Note: the PDK is modified. The flow below ran on IHP SG13G2 with a modified .lib file, in which the cells' delays, pin capacitances and power were randomly rescaled. The results are therefore not those of the original IHP SG13G2. The other PDK files (.lef, .gds, wire RC) are unchanged.

<file path="config.mk">
export PLATFORM = ihp-sg13g2
export DESIGN_NAME = ddr4_rx_bitslip_align
export DESIGN_NICKNAME = d
export VERILOG_FILES = /design/src/rtl/ddr4_rx_bitslip_align.sv
export SDC_FILE = /design/constraint.sdc
export NUM_CORES = 1
export LEC_CHECK = 0
export BUFFER_PORTS_ARGS = -buffer_cell sg13g2_buf_2
export CAP_MARGIN = 15
export CORE_ASPECT_RATIO = 1.2
export CORE_MARGIN = 20
export CORE_UTILIZATION = 44
export DETAILED_ROUTE_END_ITERATION = 10
export LIB_FILES = /design/modified/sg13g2_stdcell_typ_1p20V_25C.lib
export PLACE_DENSITY = 0.69
export RECOVER_POWER = 25
export SKIP_CTS_REPAIR_TIMING = 1
export SLEW_MARGIN = 40
export SYNTH_ARGS = -nofsm -noshare
export SYNTH_HDL_FRONTEND = slang
export SYNTH_SLANG_ARGS = --single-unit
</file>
<file path="constraint.sdc">
create_clock -name FAB_CLK -period 0.82 [get_ports FAB_CLK]
set_input_delay 0.164 -clock FAB_CLK [delete_from_list [all_inputs] [get_ports FAB_CLK]]
set_output_delay 0.164 -clock FAB_CLK [all_outputs]
set_load 0.02 [all_outputs]
</file>
<file path="src/rtl/ddr4_rx_bitslip_align.sv">
// Receive word aligner: slips the input IOD until PATTERN is seen MATCH_COUNT times in a row,
// then flags lock, passes data through and counts post-lock word errors (saturating).
module ddr4_rx_bitslip_align #(
  parameter logic [3:0] PATTERN     = 4'b0011,
  parameter int         MATCH_COUNT = 16,
  parameter int         SLIP_WAIT   = 4
) (
  input  logic       FAB_CLK,
  input  logic       ARST,
  input  logic       START,
  input  logic [3:0] RX_DATA_0,
  output logic       RX_BIT_SLIP,
  output logic       BUSY,
  output logic       LOCKED,
  output logic       FAIL,
  output logic [1:0] SLIP_CNT,
  output logic [7:0] ERR_CNT,
  output logic [3:0] DATA_OUT,
  output logic       DATA_VALID
);

  localparam int MW = $clog2(MATCH_COUNT + 1);
  localparam int WW = $clog2(SLIP_WAIT + 1);

  typedef enum logic [2:0] {
    S_IDLE, S_CHECK, S_SLIP, S_WAIT, S_LOCKED, S_FAIL
  } state_t;

  state_t        state_q, state_d;
  logic [MW-1:0] match_q, match_d;
  logic [WW-1:0] wait_q, wait_d;
  logic [1:0]    slip_cnt_d;
  logic [7:0]    err_cnt_d;
  logic          slip_pulse_d;
  logic          hit;

  assign hit = (RX_DATA_0 == PATTERN);

  always_comb begin
    state_d      = state_q;
    match_d      = match_q;
    wait_d       = wait_q;
    slip_cnt_d   = SLIP_CNT;
    err_cnt_d    = ERR_CNT;
    slip_pulse_d = 1'b0;
    case (state_q)
      S_IDLE, S_LOCKED, S_FAIL: begin
        if (START) begin
          state_d    = S_CHECK;
          match_d    = '0;
          slip_cnt_d = 2'd0;
          err_cnt_d  = 8'd0;
        end else if (state_q == S_LOCKED && !hit && ERR_CNT != 8'hFF) begin
          err_cnt_d = ERR_CNT + 8'd1;
        end
      end
      S_CHECK: begin
        if (hit) begin
          match_d = match_q + MW'(1);
          if (match_q == MW'(MATCH_COUNT - 1)) state_d = S_LOCKED;
        end else if (SLIP_CNT != 2'd3) begin
          state_d = S_SLIP;
        end else begin
          state_d = S_FAIL;
        end
      end
      S_SLIP: begin
        // Pulse is registered on the way out of SLIP, so it lands one cycle after the mismatch edge.
        slip_pulse_d = 1'b1;
        slip_cnt_d   = SLIP_CNT + 2'd1;
        wait_d       = WW'(SLIP_WAIT - 1);
        state_d      = S_WAIT;
      end
      S_WAIT: begin
        if (wait_q == '0) begin
          state_d = S_CHECK;
          match_d = '0;
        end else begin
          wait_d = wait_q - WW'(1);
        end
      end
      default: state_d = S_IDLE;
    endcase
  end

  always_ff @(posedge FAB_CLK or posedge ARST) begin
    if (ARST) begin
      state_q     <= S_IDLE;
      match_q     <= '0;
      wait_q      <= '0;
      SLIP_CNT    <= 2'd0;
      ERR_CNT     <= 8'd0;
      RX_BIT_SLIP <= 1'b0;
      BUSY        <= 1'b0;
      LOCKED      <= 1'b0;
      FAIL        <= 1'b0;
      DATA_VALID  <= 1'b0;
      DATA_OUT    <= 4'd0;
    end else begin
      state_q     <= state_d;
      match_q     <= match_d;
      wait_q      <= wait_d;
      SLIP_CNT    <= slip_cnt_d;
      ERR_CNT     <= err_cnt_d;
      RX_BIT_SLIP <= slip_pulse_d;
      BUSY        <= (state_d == S_CHECK) || (state_d == S_SLIP) || (state_d == S_WAIT);
      LOCKED      <= (state_d == S_LOCKED);
      FAIL        <= (state_d == S_FAIL);
      DATA_VALID  <= (state_d == S_LOCKED);
      DATA_OUT    <= RX_DATA_0;
    end
  end

endmodule

</file>
<file path="ihp-sg13g2_excerpts/config.mk">
# From ihp-sg13g2/config.mk (excerpt)
# The design's config.mk overrides what is set with ?=.
export DONT_USE_CELLS += \
sg13g2_lgcp_1 \
sg13g2_sighold \
sg13g2_slgcp_1 \
sg13g2_dfrbp_2
export CORE_MARGIN ?= 17.5
export PLACE_DENSITY ?= 0.65
export MIN_ROUTING_LAYER    ?= Metal2
export MAX_ROUTING_LAYER    ?= Metal5
</file>
<file path="ihp-sg13g2_excerpts/tech.lef">
# From ihp-sg13g2/lef/sg13g2_tech.lef (excerpt)
LAYER Metal1
  TYPE ROUTING ;
  DIRECTION HORIZONTAL ;
  PITCH 0.42 ;
  WIDTH 0.16 ;
END Metal1
LAYER Metal2
  TYPE ROUTING ;
  DIRECTION VERTICAL ;
  PITCH 0.48 ;
  WIDTH 0.20 ;
END Metal2
LAYER Metal3
  TYPE ROUTING ;
  DIRECTION HORIZONTAL ;
  PITCH 0.42 ;
  WIDTH 0.20 ;
END Metal3
LAYER Metal4
  TYPE ROUTING ;
  DIRECTION VERTICAL ;
  PITCH 0.48 ;
  WIDTH 0.20 ;
END Metal4
LAYER Metal5
  TYPE ROUTING ;
  DIRECTION HORIZONTAL ;
  PITCH 0.42 ;
  WIDTH 0.20 ;
END Metal5
# From ihp-sg13g2/lef/sg13g2_stdcell.lef (excerpt)
SITE CoreSite
  CLASS CORE ;
  SIZE 0.48 BY 3.78 ;
END CoreSite
</file>
<file path="ihp-sg13g2_excerpts/setRC.tcl">
# From ihp-sg13g2/setRC.tcl (excerpt)
# Resistance in kohm and capacitance in pF, per um of wire. Final timing uses extracted values instead.
set_layer_rc -layer Metal2 -resistance 2.53519E-03 -capacitance 1.69121E-04
set_layer_rc -layer Metal3 -resistance 1.54329E-03 -capacitance 1.82832E-04
set_layer_rc -layer Metal4 -resistance 6.31424E-04 -capacitance 1.66454E-04
set_layer_rc -layer Metal5 -resistance 6.84051E-04 -capacitance 8.57431E-05
set_wire_rc -signal -resistance 2.07259E-03 -capacitance 1.73072E-04
set_wire_rc -clock -resistance 2.48603E-03 -capacitance 1.44812E-04
</file>
<file path="ihp-sg13g2_excerpts/modified/cells.lib">
/* modified .lib (not the original values) */
/* Excerpt of the modified library that the flow read. It holds, for a selection of cell families,
   the type with the most instances after synthesis (run 1). Some cells of the worst setup path
   after layout (run 1) are included. Some of that path's arcs have their delay table, with only the
   index points near the path's slews and loads. Where several tables fit an arc's edges, the
   slowest sets its delay; tables that set no delay on this path are left out. Further tables are
   examples, with their first few index points only. Everything else is left out. */
/* /design/modified/sg13g2_stdcell_typ_1p20V_25C.lib (modified) */
library (sg13g2_stdcell_typ_1p20V_25C) {
  delay_model : table_lookup;
  capacitive_load_unit (1,pf);
  leakage_power_unit : "1pW";
  time_unit : "1ns";
  voltage_unit : "1V";
  nom_voltage : 1.2;
  power_lut_template (POWER_7x7ds1) {
    variable_1 : input_transition_time;
    variable_2 : total_output_net_capacitance;
  }
  lu_table_template (TIMING_DELAY_7x7ds1) {
    variable_1 : input_net_transition;
    variable_2 : total_output_net_capacitance;
  }
  power_lut_template (passive_POWER_7x1ds1) {
    variable_1 : input_transition_time;
  }
  cell (sg13g2_a21oi_1) {
    area : 9.072;
    cell_leakage_power : 42.3565;
    pin (Y) {
      direction : "output";
      function : "!((A1*A2)+B1)";
      internal_power () {
        related_pin : "B1";
        rise_power (POWER_7x7ds1) {
          index_1 ("0.0186, 0.0966, 0.174");
          index_2 ("0.001, 0.0234, 0.039");
          values ( \
            "0.0024914, 0.00298849, 0.00294263", \
            "0.00242536, 0.00271201, 0.00276537", \
            "0.00259645, 0.00262697, 0.00269307" \
          );
        }
      }
    }
    pin (A1) {
      direction : "input";
      capacitance : 0.00325503;
    }
    pin (A2) {
      direction : "input";
      capacitance : 0.00329345;
    }
    pin (B1) {
      direction : "input";
      capacitance : 0.00310855;
    }
  }
  cell (sg13g2_a221oi_1) {
    area : 14.5152;
    pin (Y) {
      direction : "output";
      function : "!((A1*A2)+(B1*B2)+C1)";
      timing () {
        related_pin : "B1";
        timing_sense : negative_unate;
        timing_type : combinational;
        when : "(A1 * !A2 * B2 * !C1)";
        cell_fall (TIMING_DELAY_7x7ds1) {
          index_1 ("0.0186, 0.0966, 0.174, 0.3294");
          index_2 ("0.001, 0.0234");
          values ( \
            "0.0484406, 0.148976", \
            "0.0818693, 0.193839", \
            "0.103148, 0.233433", \
            "0.132787, 0.29651" \
          );
        }
      }
    }
    pin (A1) {
      direction : "input";
      capacitance : 0.00320387;
    }
    pin (A2) {
      direction : "input";
      capacitance : 0.00324267;
    }
    pin (B1) {
      direction : "input";
      capacitance : 0.00315849;
    }
    pin (B2) {
      direction : "input";
      capacitance : 0.00326224;
    }
    pin (C1) {
      direction : "input";
      capacitance : 0.00308437;
    }
  }
  cell (sg13g2_and3_1) {
    area : 12.7008;
    cell_leakage_power : 107.063;
    pin (X) {
      direction : "output";
      function : "(A*B*C)";
      timing () {
        related_pin : "A";
        timing_sense : positive_unate;
        timing_type : combinational;
        cell_rise (TIMING_DELAY_7x7ds1) {
          index_1 ("0.0186, 0.0966");
          index_2 ("0.001, 0.0234");
          values ( \
            "0.0692233, 0.127441", \
            "0.093709, 0.15232" \
          );
        }
      }
    }
    pin (A) {
      direction : "input";
      capacitance : 0.00339786;
    }
    pin (B) {
      direction : "input";
      capacitance : 0.00336931;
    }
    pin (C) {
      direction : "input";
      capacitance : 0.00338012;
    }
  }
  cell (sg13g2_buf_1) {
    area : 7.2576;
    cell_leakage_power : 47.4363;
    pin (X) {
      direction : "output";
      function : "A";
    }
    pin (A) {
      direction : "input";
      capacitance : 0.00312348;
    }
  }
  cell (sg13g2_buf_2) {
    area : 9.072;
    pin (X) {
      direction : "output";
      function : "A";
      timing () {
        related_pin : "A";
        timing_sense : positive_unate;
        timing_type : combinational;
        cell_fall (TIMING_DELAY_7x7ds1) {
          index_1 ("0.0186, 0.0966, 0.174");
          index_2 ("0.001, 0.0468, 0.078");
          values ( \
            "0.0622687, 0.125019, 0.16086", \
            "0.0992753, 0.163352, 0.199279", \
            "0.123606, 0.189625, 0.225709" \
          );
        }
      }
    }
    pin (A) {
      direction : "input";
      capacitance : 0.00361458;
    }
  }
  cell (sg13g2_dfrbpq_1) {
    area : 48.9888;
    cell_leakage_power : 183.786;
    pin (Q) {
      direction : "output";
      function : "IQ";
    }
    pin (CLK) {
      direction : "input";
      capacitance : 0.00310204;
      internal_power () {
        rise_power (passive_POWER_7x1ds1) {
          index_1 ("0.0186, 0.0966, 0.174");
          values ( \
            "0.0198842, 0.0191889, 0.0192364" \
          );
        }
      }
    }
    pin (D) {
      direction : "input";
      capacitance : 0.00158997;
    }
    pin (RESET_B) {
      direction : "input";
      capacitance : 0.00569706;
    }
    ff (IQ,IQN) {
      clear : "RESET_B'";
      clocked_on : "CLK";
      next_state : "D";
    }
  }
  cell (sg13g2_dfrbpq_2) {
    area : 50.8032;
    pin (Q) {
      direction : "output";
      function : "IQ";
      timing () {
        related_pin : "CLK";
        timing_sense : non_unate;
        timing_type : rising_edge;
        cell_rise (TIMING_DELAY_7x7ds1) {
          index_1 ("0.0186, 0.0966, 0.174");
          index_2 ("0.001, 0.0468");
          values ( \
            "0.110536, 0.157902", \
            "0.135318, 0.182678", \
            "0.152272, 0.199621" \
          );
        }
      }
    }
    pin (CLK) {
      direction : "input";
      capacitance : 0.00311255;
    }
    pin (D) {
      direction : "input";
      capacitance : 0.00159407;
    }
    pin (RESET_B) {
      direction : "input";
      capacitance : 0.00574641;
    }
    ff (IQ,IQN) {
      clear : "RESET_B'";
      clocked_on : "CLK";
      next_state : "D";
    }
  }
  cell (sg13g2_inv_1) {
    area : 5.4432;
    cell_leakage_power : 32.1316;
    pin (Y) {
      direction : "output";
      function : "!(A)";
      timing () {
        related_pin : "A";
        timing_sense : negative_unate;
        timing_type : combinational;
        cell_rise (TIMING_DELAY_7x7ds1) {
          index_1 ("0.0186, 0.0966, 0.174");
          index_2 ("0.001, 0.0234, 0.039");
          values ( \
            "0.0178913, 0.0738603, 0.111479", \
            "0.0346551, 0.11082, 0.149938", \
            "0.0430296, 0.140096, 0.183776" \
          );
        }
      }
    }
    pin (A) {
      direction : "input";
      capacitance : 0.00324022;
    }
  }
  cell (sg13g2_mux2_1) {
    area : 18.144;
    cell_leakage_power : 182.291;
    pin (X) {
      direction : "output";
      function : "(!S*A0)+(S*A1)";
      timing () {
        related_pin : "A0";
        timing_sense : positive_unate;
        timing_type : combinational;
        cell_rise (TIMING_DELAY_7x7ds1) {
          index_1 ("0.0186, 0.0966");
          index_2 ("0.001, 0.0234");
          values ( \
            "0.0505456, 0.0957274", \
            "0.0732667, 0.118661" \
          );
        }
      }
    }
    pin (A0) {
      direction : "input";
      capacitance : 0.00286397;
    }
    pin (A1) {
      direction : "input";
      capacitance : 0.00297115;
    }
    pin (S) {
      direction : "input";
      capacitance : 0.00520182;
    }
  }
  cell (sg13g2_nand3_1) {
    area : 9.072;
    cell_leakage_power : 38.3613;
    pin (Y) {
      direction : "output";
      function : "!(A*B*C)";
      timing () {
        related_pin : "A";
        timing_sense : negative_unate;
        timing_type : combinational;
        cell_rise (TIMING_DELAY_7x7ds1) {
          index_1 ("0.0186, 0.0966, 0.174");
          index_2 ("0.001, 0.0234, 0.039");
          values ( \
            "0.0238253, 0.0831301, 0.123342", \
            "0.0458436, 0.123102, 0.164607", \
            "0.0567695, 0.154866, 0.201154" \
          );
        }
      }
    }
    pin (A) {
      direction : "input";
      capacitance : 0.00388769;
    }
    pin (B) {
      direction : "input";
      capacitance : 0.00406281;
    }
    pin (C) {
      direction : "input";
      capacitance : 0.00402188;
    }
  }
  cell (sg13g2_nor2_1) {
    area : 7.2576;
    cell_leakage_power : 53.9003;
    pin (Y) {
      direction : "output";
      function : "!(A+B)";
    }
    pin (A) {
      direction : "input";
      capacitance : 0.00383126;
    }
    pin (B) {
      direction : "input";
      capacitance : 0.00367802;
    }
  }
  cell (sg13g2_nor2b_2) {
    area : 12.7008;
    pin (Y) {
      direction : "output";
      function : "!(A+!B_N)";
      timing () {
        related_pin : "B_N";
        timing_sense : positive_unate;
        timing_type : combinational;
        cell_rise (TIMING_DELAY_7x7ds1) {
          index_1 ("0.0186, 0.0966");
          index_2 ("0.001, 0.0468");
          values ( \
            "0.058918, 0.160487", \
            "0.087438, 0.189095" \
          );
        }
      }
    }
    pin (A) {
      direction : "input";
      capacitance : 0.00714628;
    }
    pin (B_N) {
      direction : "input";
      capacitance : 0.00337739;
    }
  }
  cell (sg13g2_o21ai_1) {
    area : 9.072;
    cell_leakage_power : 48.1232;
    pin (Y) {
      direction : "output";
      function : "!((A1+A2)*B1)";
      timing () {
        related_pin : "B1";
        timing_sense : negative_unate;
        timing_type : combinational;
        when : "(!A1 * A2)";
        cell_fall (TIMING_DELAY_7x7ds1) {
          index_1 ("0.0186, 0.0966, 0.174");
          index_2 ("0.001, 0.0234");
          values ( \
            "0.0232047, 0.09532", \
            "0.0390022, 0.125328", \
            "0.0473909, 0.15098" \
          );
        }
      }
      internal_power () {
        related_pin : "B1";
        rise_power (POWER_7x7ds1) {
          index_1 ("0.0186, 0.0966, 0.174");
          index_2 ("0.001, 0.0234, 0.039");
          values ( \
            "0.00321062, 0.00418424, 0.00416979", \
            "0.00291987, 0.00373678, 0.00381066", \
            "0.00320097, 0.00346254, 0.00372104" \
          );
        }
      }
    }
    pin (A1) {
      direction : "input";
      capacitance : 0.00310183;
    }
    pin (A2) {
      direction : "input";
      capacitance : 0.00307335;
    }
    pin (B1) {
      direction : "input";
      capacitance : 0.00295286;
    }
  }
  cell (sg13g2_or2_1) {
    area : 9.072;
    cell_leakage_power : 41.3622;
    pin (X) {
      direction : "output";
      function : "(A+B)";
      timing () {
        related_pin : "A";
        timing_sense : positive_unate;
        timing_type : combinational;
        cell_rise (TIMING_DELAY_7x7ds1) {
          index_1 ("0.0186, 0.0966, 0.174");
          index_2 ("0.001, 0.0234, 0.039");
          values ( \
            "0.037202, 0.0807451, 0.109411", \
            "0.0617301, 0.105618, 0.134319", \
            "0.077548, 0.12201, 0.150684" \
          );
        }
      }
    }
    pin (A) {
      direction : "input";
      capacitance : 0.00222187;
    }
    pin (B) {
      direction : "input";
      capacitance : 0.00206741;
    }
  }
  cell (sg13g2_xor2_1) {
    area : 14.5152;
    cell_leakage_power : 75.775;
    pin (X) {
      direction : "output";
      function : "(A^B)";
      timing () {
        related_pin : "A";
        timing_sense : non_unate;
        timing_type : combinational;
        cell_rise (TIMING_DELAY_7x7ds1) {
          index_1 ("0.0186, 0.0966, 0.174");
          index_2 ("0.001, 0.0234, 0.039");
          values ( \
            "0.0434574, 0.141094, 0.207964", \
            "0.0646313, 0.165588, 0.232676", \
            "0.077589, 0.186206, 0.253856" \
          );
        }
      }
    }
    pin (A) {
      direction : "input";
      capacitance : 0.00586018;
    }
    pin (B) {
      direction : "input";
      capacitance : 0.00523832;
    }
  }
}
</file>
The following results are with the modified .lib, not the original.
# The excerpt's cells in the synthesized netlist (run 1)

Instances and area:

| cell                          | count | total area (sq um) |
|---|---|---|
| dfrbpq_1                      | 29    | 1420.7 |
| o21ai_1                       | 19    | 172.4 |
| a21oi_1                       | 11    | 99.8 |
| inv_1                         | 10    | 54.4 |
| nand3_1                       | 9     | 81.6 |
| nor2_1                        | 9     | 65.3 |
| and3_1                        | 5     | 63.5 |
| or2_1                         | 4     | 36.3 |
| mux2_1                        | 2     | 36.3 |
| xor2_1                        | 2     | 29.0 |
| nor2b_2                       | 2     | 25.4 |
| a221oi_1                      | 1     | 14.5 |
| buf_1                         | 1     | 7.3 |
| types not in the excerpt (11) | 36    | 348.3 |
| total                         | 140   | 2454.8 |

# Worst setup path after layout (run 1), arc by arc

With extracted wires. A load is pins plus wire; the timer also models wire resistance, so a delay can differ from the table's value at that load.

Path type: reg2reg
Launch clock arrival: 0.2377 ns

Arcs:

| cell     | timing arc | edges        | input wire delay (ns) | input slew (ns) | load capacitance (pF) | arc delay (ns) |
|---|---|---|---|---|---|---|
| dfrbpq_2 | CLK to Q   | rise to rise | 0.0000                | 0.0376          | 0.0267                | 0.1428 |
| nor2b_2  | B_N to Y   | rise to rise | 0.0007                | 0.0434          | 0.0196                | 0.1091 |
| nor2b_2  | B_N to Y   | rise to rise | 0.0002                | 0.0724          | 0.0285                | 0.1394 |
| a221oi_1 | B1 to Y    | rise to fall | 0.0002                | 0.1002          | 0.0044                | 0.1000 |
| buf_2    | A to X     | fall to fall | 0.0000                | 0.0930          | 0.0230                | 0.1282 |
| o21ai_1  | A2 to Y    | fall to rise | 0.0002                | 0.0494          | 0.0064                | 0.0824 |
| o21ai_1  | B1 to Y    | rise to fall | 0.0001                | 0.0753          | 0.0039                | 0.0452 |

Data arrival time: 0.9865 ns
Data required time: 0.9813 ns
Slack: -0.0052 ns

The following results are with the modified .lib, not the original.
==> flow_summary.json, run 1 <==
{
  "drc": 0,
  "grt.total_usage_pct": 5.13,
  "synth-seq-area-share_pct": 57.9,
  "tightest_slew_ns": 0.244,
  "cts_htree_levels": 3,
  "drt_iter0_markers": 68,
  "mappedNetlistArea_mm2": 0.00245,
  "routedWlPerCell_um": 21.6,
  "max_cap_violations": 0,
  "ys_seq_elements": 29,
  "power.density_mw_per_mm2": 2030,
  "cts_sinks": 29,
  "drv_fanout": 0,
  "muxShareOfSynthArea_pct": 1.48,
  "drt_first_pass_iters": 6,
  "worstSetupEndpointType": "register",
  "clock_skew_ns": 0.00525,
  "synth-xor-area-share_pct": 1.18,
  "maxSlewHeadroom_pct": 90.3,
  "rsz0062_at_grt": "yes",
  "combinationalPowerShare_pct": 19.7,
  "grt-ovfl-total": 0,
  "worst_slack_ns": -0.00518,
  "n_antenna_cell": 0,
  "fin_cells": 214,
  "r2r_setup_slack_ns": -0.005,
  "r2r-start": "state_q[0]",
  "setup_viol_count_final": 2,
  "syn_inst": 140,
  "vias": 1225,
  "ant_nets": 0,
  "worstHoldStart": "RX_DATA_0[0]",
  "clk_pin_slew_worst_paths_ns": 0.04,
  "worstPathArrival_ns": 0.99,
  "ios": 26,
  "period_share_pct": 101,
  "cts_buffers": 9,
  "intPower_w": 0.00531,
  "slew_viol_final": 0,
  "worstSetupPathType": "register to register",
  "leakagePower_nw": 72.0,
  "p_seq_share_pct": 66.4,
  "grt_pass1_vias": 1229,
  "yosys_warnings": 1,
  "rr_worst_depth": 6,
  "max_freq_mhz": 1210,
  "finalHoldViolCount": 0,
  "synth_comb_area_leader": "simple AND/OR/NAND/NOR gates",
  "place_hpwl_mm": 3.65,
  "clock_latency_ns": 0.24,
  "regArea_mm2": 0.00143,
  "fin_crit_ns": 0.825,
  "hp-class": "input pin to register",
  "synth.distinct_cells": 24,
  "core_area_mm2": 0.00512,
  "status": "finished, violations left",
  "drive_gt1_share_pct": 25.7,
  "antenna_found_initial": 0,
  "violations": "setup timing",
  "initial_core_util_pct": 48.0,
  "placementRows": 20,
  "dp.cells": 195,
  "fp.dieW_um": 108,
  "taps": 0,
  "fillers": 254,
  "ir_worst_vdd_mv": 11.6,
  "synth-simple-area-share_pct": 22.8,
  "clk_path_buf_depth": 2,
  "synth_area_per_cell_um2": 17.5,
  "p_sw_w": 0.00116,
  "synth_compound_area_share_pct": 14.2,
  "min_path_cells": 1,
  "place_congestion": 0.524,
  "syn_to_final_growth_pct": 30.1,
  "switching_share_pct": 18.0,
  "viasPerCell": 5.72,
  "die_y_um": 122,
  "reg2reg_to": "match_q[1]",
  "cp_max_fo": 6,
  "start_kind": "register",
  "tns_ns": -0.00854,
  "wl_mm": 4.63,
  "clockRootBuffer": "buf_4",
  "multi_input_area_mm2": 0.00101,
  "fin_nets": 220,
  "crit_required_ns": 0.98,
  "clkPwrFrac_pct": 13.9,
  "grt_max_degree": 9,
  "whs_endpoint": "DATA_OUT[0]",
  "port_buffers": 25,
  "dieArea_mm2": 0.0132,
  "syn-num-nets": 147,
  "fin_hold_ws_ns": 0.0313,
  "grt_pass1_wl_mm": 7.16,
  "cts_tree": "done"
}
## registers in the layout, summed over array words and instances, names as in the netlist
register,count
ERR_CNT,8
match_q,5
DATA_OUT,4
state_q,3
wait_q,3
SLIP_CNT,2
BUSY,1
DATA_VALID,1
FAIL,1
RX_BIT_SLIP,1
## power by group through the flow
stage	clock network, W	registers, W	logic (W)
after floorplan	0	0.00439	0.000709
after global placement	0	0.00430	0.00118
after detailed placement	0	0.00432	0.00120
after CTS	0.000923	0.00428	0.00121
after global routing	0.000977	0.00432	0.00138
final	0.000902	0.00430	0.00128
## critical path, cell delays in order, from the launching register on
cell and delay (ns):
dfrbpq_2 0.14, nor2b_2 0.11, nor2b_2 0.14, a221oi_1 0.10, buf_2 0.13, o21ai_1 0.08
o21ai_1 0.05
## layout by cell type (no fill, tap or decap), types with 5 or more instances in the layout
cell type   n
o21ai_1    19
nor2_1      8
nand3_1     9
a21oi_1     9
inv_1      13
buf_2      33
nand2_1     8
nand2b_1    8
buf_4      10
buf_1      26
dfrbpq_1   25
and3_1      5
## cells by family (layout without fill, tap and decap cells)
logic type / Yosys count / after routing
and+or+nand+nor: 60 / 60
AOI/OAI and AO/OA: 36 / 36
DFF: 29 / 29
buffers and inverters: 11 / 85
xor gates and xnor gates: 2 / 2
muxes: 2 / 2
## worst max path at each step
stage / end / cells past startpoint / startpoint / slack (ns)
2_1_floorplan: match_q[3] / 5 / state_q[0] / 0.02
3_3_place_gp: ERR_CNT[2] / 6 / START / -0.08
3_5_place_dp: ERR_CNT[2] / 6 / START / -0.10
4_1_cts: match_q[3] / 5 / state_q[0] / -0.07
5_1_grt: match_q[3] / 6 / state_q[0] / -0.06
6_report: match_q[1] / 6 / state_q[0] / -0.005
## cells in the mapped netlist
library cell	count	area, um^2
dfrbpq_1	29	1420
o21ai_1	19	172
a21oi_1	11	99.8
inv_1	10	54.4
nand3_1	9	81.6
nor2_1	9	65.3
nand2_1	8	58.1
nand2b_1	8	72.6
and3_1	5	63.5
a21o_1	4	50.8
nand4_1	4	43.5
or2_1	4	36.3
nor2b_1	3	27.2
and2_1	2	18.1
mux2_1	2	36.3
nor2b_2	2	25.4
nor3_1	2	18.1
nor4_1	2	21.8
xor2_1	2	29.0
a221oi_1	1	14.5
a22oi_1	1	10.8
and4_1	1	14.5
buf_1	1	7.26
or3_1	1	12.7
## layer usage
layer	vias to the layer above	wire [um]	part of all wire [%]	global-route usage, %
Metal3	26	1810	39	7.26
Metal5	-	0	0	0
Metal4	0	115	2.5	0
Metal2	538	2700	58	14.4
Metal1	661	-	-	-
## through the flow
| step | setup slack, ns | util, % | total power [W] | instance area, um^2 |
|---|---|---|---|---|
| 4_1_cts | -0.0687 | 59.6 | 0.00641 | 3050 |
| 2_1_floorplan | 0.0212 | - | 0.00510 | 2450 |
| 5_1_grt | -0.0566 | 62.4 | 0.00668 | 3190 |
| 3_5_place_dp | -0.103 | 56.8 | 0.00552 | 2900 |
| 3_3_place_gp | -0.0806 | 56.8 | 0.00549 | 2900 |
| 6_report | -0.00518 | 62.4 | 0.00647 | 3190 |
## final cells by class
cell class / instances / area share (%)
clock inverters: 3 / 0.511
multi-input cells: 100 / 31.7
clock buffers: 9 / 4.09
flip-flops and latches: 29 / 44.7
inverters: 10 / 1.70
repair buffers: 63 / 17.3
(Power assumes the default switching activity.)
==> run 2: changes to the inputs <==
--- a/config.mk
+++ b/config.mk
@@ -9,12 +9,10 @@
 export CAP_MARGIN = 15
 export CORE_ASPECT_RATIO = 1.2
 export CORE_MARGIN = 20
-export CORE_UTILIZATION = 44
+export CORE_UTILIZATION = 30
 export DETAILED_ROUTE_END_ITERATION = 10
 export LIB_FILES = /design/modified/sg13g2_stdcell_typ_1p20V_25C.lib
-export PLACE_DENSITY = 0.69
 export RECOVER_POWER = 25
-export SKIP_CTS_REPAIR_TIMING = 1
 export SLEW_MARGIN = 40
 export SYNTH_ARGS = -nofsm -noshare
 export SYNTH_HDL_FRONTEND = slang
The following results are with the modified .lib, not the original.
==> run 2 against run 1 <==
The run still ends with setup timing unresolved. Setup slack worse by 0.026 ns. Non-clock buffer count down 1. Global-route usage down 1.3 points. Sequential power barely moved. Maximum frequency shrank 3.1%. Clock skew fell by 0.0021 ns.
==> flow_summary.json, run 2 (synthesis gave the netlist of run 1 again) <==
{
  "worstSetupPathType": "register to register",
  "final_cell_mix": "31 x buf_2, 24 x dfrbpq_1, 24 x buf_1",
  "drt_iter0_markers": 44,
  "worst_slack_ns": -0.0315,
  "vias": 1184,
  "drc": 0,
  "place_hpwl_mm": 3.42,
  "largest_reg_flops": 8,
  "port_buffers": 25,
  "core_area_mm2": 0.00776,
  "reg2reg_to": "match_q[4]",
  "drv_fanout": 0,
  "clk_path_buf_depth": 2,
  "dp.cells": 194,
  "route.metal3.wl_mm": 1.91,
  "metal4_length_um": 119,
  "reg_top3": "ERR_CNT (8), match_q (5), DATA_OUT (4)",
  "clk_pin_slew_worst_paths_ns": 0.04,
  "violations": "setup timing",
  "cts_sinks": 29,
  "fp.dieW_um": 123,
  "hp-class": "input pin to register",
  "tns_ns": -0.0758,
  "die_y_um": 139,
  "dieArea_mm2": 0.0170,
  "cp_max_fo": 6,
  "max_cap_violations": 0,
  "cts_tree": "done",
  "placementRows": 25,
  "period_share_pct": 104,
  "finalHoldViolCount": 0,
  "clockRootBuffer": "buf_4",
  "place_congestion": 0.506,
  "cts_buffers": 9,
  "setup_viol_count_final": 4,
  "rsz0062_at_grt": "yes",
  "slew_viol_final": 0,
  "grt.total_usage_pct": 3.80,
  "wl_mm": 4.48,
  "syn_to_final_growth_pct": 30.8,
  "post-place-ws_ns": -0.111,
  "rr_worst_depth": 6,
  "ir_worst_vdd_mv": 16.7,
  "min_path_cells": 2,
  "ios": 26,
  "drt_first_pass_iters": 4,
  "maxSlewHeadroom_pct": 90.3,
  "initial_core_util_pct": 31.6,
  "drive_gt1_share_pct": 26.3,
  "whs_endpoint": "DATA_OUT[1]",
  "clock_latency_ns": 0.24,
  "antenna_found_initial": 0,
  "fin_cells": 213,
  "grt_pass1_wl_mm": 6.99,
  "status": "finished, violations left",
  "ant_nets": 0,
  "power.density_mw_per_mm2": 2030,
  "wirelength_metal2_mm": 2.45,
  "max_freq_mhz": 1170,
  "r2r-start": "state_q[0]",
  "worstHoldStart": "RX_DATA_0[1]",
  "n_antenna_cell": 0,
  "grt_pass1_vias": 1164,
  "r2r_setup_slack_ns": -0.03,
  "fin_util_pct": 41.4,
  "fin_crit_ns": 0.851,
  "final_common_cell": "buf_2",
  "clock_skew_ns": 0.00317,
  "regMostFlops": "ERR_CNT",
  "tightest_slew_ns": 0.243,
  "leakagePower_nw": 157,
  "fin_nets": 219,
  "grt-ovfl-total": 0,
  "routedWlPerCell_um": 21.0,
  "taps": 0,
  "viasPerCell": 5.56,
  "grt_max_degree": 9,
  "crit_required_ns": 0.98,
  "start_kind": "register",
  "fin_hold_ws_ns": 0.101,
  "worstSetupEndpointType": "register",
  "cts_htree_levels": 3,
  "worstPathArrival_ns": 1.01
}
-- run 2: layout make-up --
cell class,count,area (um^2)
fill,512,4550
sequential,29,1430
inverter,10,54.4
timing repair buffer,62,581
clock inverter,3,16.3
multi-input combinational,100,1000
clock buffer,9,131
-- run 2: routing by layer --
layer / vias to the layer above / global-route usage [%] / part of all wire, %
Metal5: - / 0 / 0
Metal4: 0 / 0 / 2.7
Metal3: 22 / 6.02 / 43
Metal2: 504 / 9.65 / 55
Metal1: 658 / - / -
-- run 2: power breakdown --
part / internal [W] / total (W) / switching [W]
logic: 0.000703 / 0.00133 / 0.000629
clock network: 0.000530 / 0.000899 / 0.000369
registers: 0.00414 / 0.00430 / 0.000160
total: 0.00537 / 0.00653 / 0.00116
-- run 2: critical path: stages (launching register included) --
cell      delay [ns]
dfrbpq_2        0.15
nor2b_2         0.11
nor2b_2         0.14
a221oi_1        0.11
buf_2           0.14
a21oi_1         0.09
o21ai_1         0.05
-- run 2: worst max-delay path by stage --
| stage | endpoint | from |
|---|---|---|
| floorplan | match_q[3] | state_q[0] |
| global placement | match_q[3] | RX_DATA_0[2] |
| detailed placement | match_q[4] | RX_DATA_0[2] |
| CTS | ERR_CNT[4] | ERR_CNT[4] |
| global route | match_q[4] | state_q[0] |
| finish | match_q[4] | state_q[0] |
-- run 2: what timing repair did --
action                                  CTS  global route
cloned                                    0             0
endpoints found under the setup margin   10            17
pin swaps                                 1             7
endpoints found under the hold margin     0             3
resized for setup                         5            12
setup buffers                             1             3
hold buffers                              0             3
-- run 2: through the flow --
step	power, W	cell area [um^2]
2_1_floorplan	0.00510	2450
3_3_place_gp	0.00550	2960
3_5_place_dp	0.00552	2960
4_1_cts	0.00647	3140
5_1_grt	0.00676	3210
6_report	0.00653	3210
==> run 3: changes to the inputs <==
--- a/config.mk
+++ b/config.mk
@@ -5,12 +5,12 @@
 export SDC_FILE = /design/constraint.sdc
 export NUM_CORES = 1
 export LEC_CHECK = 0
-export BUFFER_PORTS_ARGS = -buffer_cell sg13g2_buf_2
 export CAP_MARGIN = 15
 export CORE_ASPECT_RATIO = 1.2
 export CORE_MARGIN = 20
 export CORE_UTILIZATION = 30
 export DETAILED_ROUTE_END_ITERATION = 10
+export DONT_BUFFER_PORTS = 1
 export LIB_FILES = /design/modified/sg13g2_stdcell_typ_1p20V_25C.lib
 export RECOVER_POWER = 25
 export SLEW_MARGIN = 40
The following results are with the modified .lib, not the original.
==> run 3 against run 2 <==
The run now ends clean. Non-clock buffer count shrank 28. Sequential power grew 2%. Clock power grew 0.4%. Maximum frequency grew 5.0%. Sequential cell count is the same. Clock skew grew 0.0013 ns. Die area is the same. Cell count shrank 13%.
==> flow_summary.json, run 3 (synthesis gave the netlist of run 1 again) <==
{
  "post-place-ws_ns": -0.0395,
  "worst_slack_ns": 0.00924,
  "syn_to_final_growth_pct": 19.4,
  "leakagePower_nw": 168,
  "worstSetupPathType": "register to register",
  "fillers": 495,
  "crit_slowest_cell": "nor2b_2",
  "drv_fanout": 0,
  "ios": 26,
  "final_common_cell": "buf_1",
  "placementRows": 25,
  "clock_latency_ns": 0.24,
  "max_cap_violations": 0,
  "slew_viol_final": 0,
  "place_hpwl_mm": 3.44,
  "whs_endpoint": "ERR_CNT[1]",
  "regMostFlops": "ERR_CNT",
  "r2r-start": "state_q[0]",
  "vias": 1139,
  "clk_path_buf_depth": 2,
  "clock_skew_ns": 0.00447,
  "rr_worst_depth": 6,
  "dieArea_mm2": 0.0170,
  "drive_gt1_share_pct": 16.2,
  "antenna_found_initial": 0,
  "power.density_mw_per_mm2": 2180,
  "worstPathArrival_ns": 0.97,
  "crit_path_start": "state_q[0]",
  "finalHoldViolCount": 0,
  "fin_crit_ns": 0.811,
  "worstHoldStart": "START",
  "r2r_setup_slack_ns": 0.009,
  "routedWlPerCell_um": 24.8,
  "cp_cell_sequence": "nor2b_2 -> nor2b_2 -> a221oi_1 -> buf_2 -> a21oi_2 -> o21ai_1",
  "regArea_mm2": 0.00143,
  "core_area_mm2": 0.00776,
  "start_kind": "register",
  "viasPerCell": 6.16,
  "place_congestion": 0.492,
  "taps": 0,
  "cts_tree": "done",
  "reg_top3": "ERR_CNT (8), match_q (5), DATA_OUT (4)",
  "largest_reg_flops": 8,
  "ir_worst_vdd_mv": 15.3,
  "initial_core_util_pct": 31.6,
  "cts_buffers": 9,
  "grt-ovfl-total": 0,
  "max_freq_mhz": 1230,
  "rsz0062_at_grt": "yes",
  "status": "complete, no violations",
  "crit_required_ns": 0.98,
  "critPathMaxStageDelay_ns": 0.14,
  "crit_top_cell": "nor2b_2",
  "drc": 0,
  "die_y_um": 139,
  "grt.total_usage_pct": 3.98,
  "grt_pass1_wl_mm": 7.16,
  "maxSlewHeadroom_pct": 91.0,
  "fp.dieW_um": 123,
  "port_buffers": 0,
  "clk_pin_slew_worst_paths_ns": 0.04,
  "fin_nets": 191,
  "grt_max_degree": 9,
  "min_path_cells": 3,
  "wl_mm": 4.59,
  "reg2reg_to": "match_q[3]",
  "post-cts-setup-buffers": 0,
  "final_cell_mix": "25 x buf_1, 23 x dfrbpq_1, 19 x o21ai_1",
  "drt_iter0_markers": 27,
  "tns_ns": 0,
  "tightest_slew_ns": 0.227,
  "grt_pass1_vias": 1101,
  "ant_nets": 0,
  "multi_input_area_mm2": 0.00101,
  "cts_htree_levels": 3,
  "cts_sinks": 29,
  "hp-class": "input pin to register",
  "cp_max_fo": 6,
  "fin_hold_ws_ns": 0.0708,
  "setup_viol_count_final": 0,
  "clockRootBuffer": "buf_4",
  "worstSetupEndpointType": "register",
  "drt_first_pass_iters": 4,
  "period_share_pct": 98.9,
  "n_antenna_cell": 0
}
## run 3: layout make-up
class                      count  share of cell area [%]
clock buffer                   9                    4.46
clock inverter                 3                   0.557
inverter                      10                    1.86
multi-input combinational    100                    34.3
sequential                    29                    48.8
timing repair buffer          34                    9.96
## run 3: power breakdown
group / total (W) / internal [W] / switching, W
Combinational: 0.00111 / 0.000590 / 0.000525
Clock: 0.000903 / 0.000530 / 0.000373
Sequential: 0.00438 / 0.00415 / 0.000231
Total: 0.00640 / 0.00527 / 0.00113
## run 3: routing by layer
layer,GRT usage [%],wire [um]
Metal2,10.4,2550
Metal5,0,0
Metal4,0,128
Metal3,6.04,1910
## run 3: worst max-delay path: cells and delay by family, from the launching register on
kind            cells  cell delay, ns
buf+inv             1            0.14
flops               1            0.13
simple gates        2            0.23
compound gates      3            0.22
## run 3: per-stage QoR
step | cells | area, um^2 | power [W] | util [%]
after floorplan | 140 | 2450 | 0.00510 | -
after global placement | 169 | 2670 | 0.00542 | 34.4
after detailed placement | 169 | 2670 | 0.00543 | 34.4
after CTS | 185 | 2900 | 0.00639 | 37.4
after global routing | 185 | 2930 | 0.00661 | 37.8
final | 185 | 2930 | 0.00640 | 37.8
## run 3: how the worst max path moves through the flow
stage | end | slack [ns] | cells after the start
2_1_floorplan | match_q[3] | 0.02 | 5
3_3_place_gp | ERR_CNT[6] | -0.02 | 5
3_5_place_dp | ERR_CNT[4] | -0.04 | 5
4_1_cts | FAIL | 0.007 | 5
5_1_grt | ERR_CNT[2] | -0.05 | 6
6_report | match_q[3] | 0.009 | 6
## run 3: what timing repair did
| item | CTS | global route |
|---|---|---|
| cloned | 0 | 0 |
| pin swaps | 3 | 6 |
| resized for setup | 6 | 11 |
| hold buffers | 4 | 0 |
| endpoints found under the setup margin | 6 | 12 |
| hold endpoints to repair | 4 | 0 |
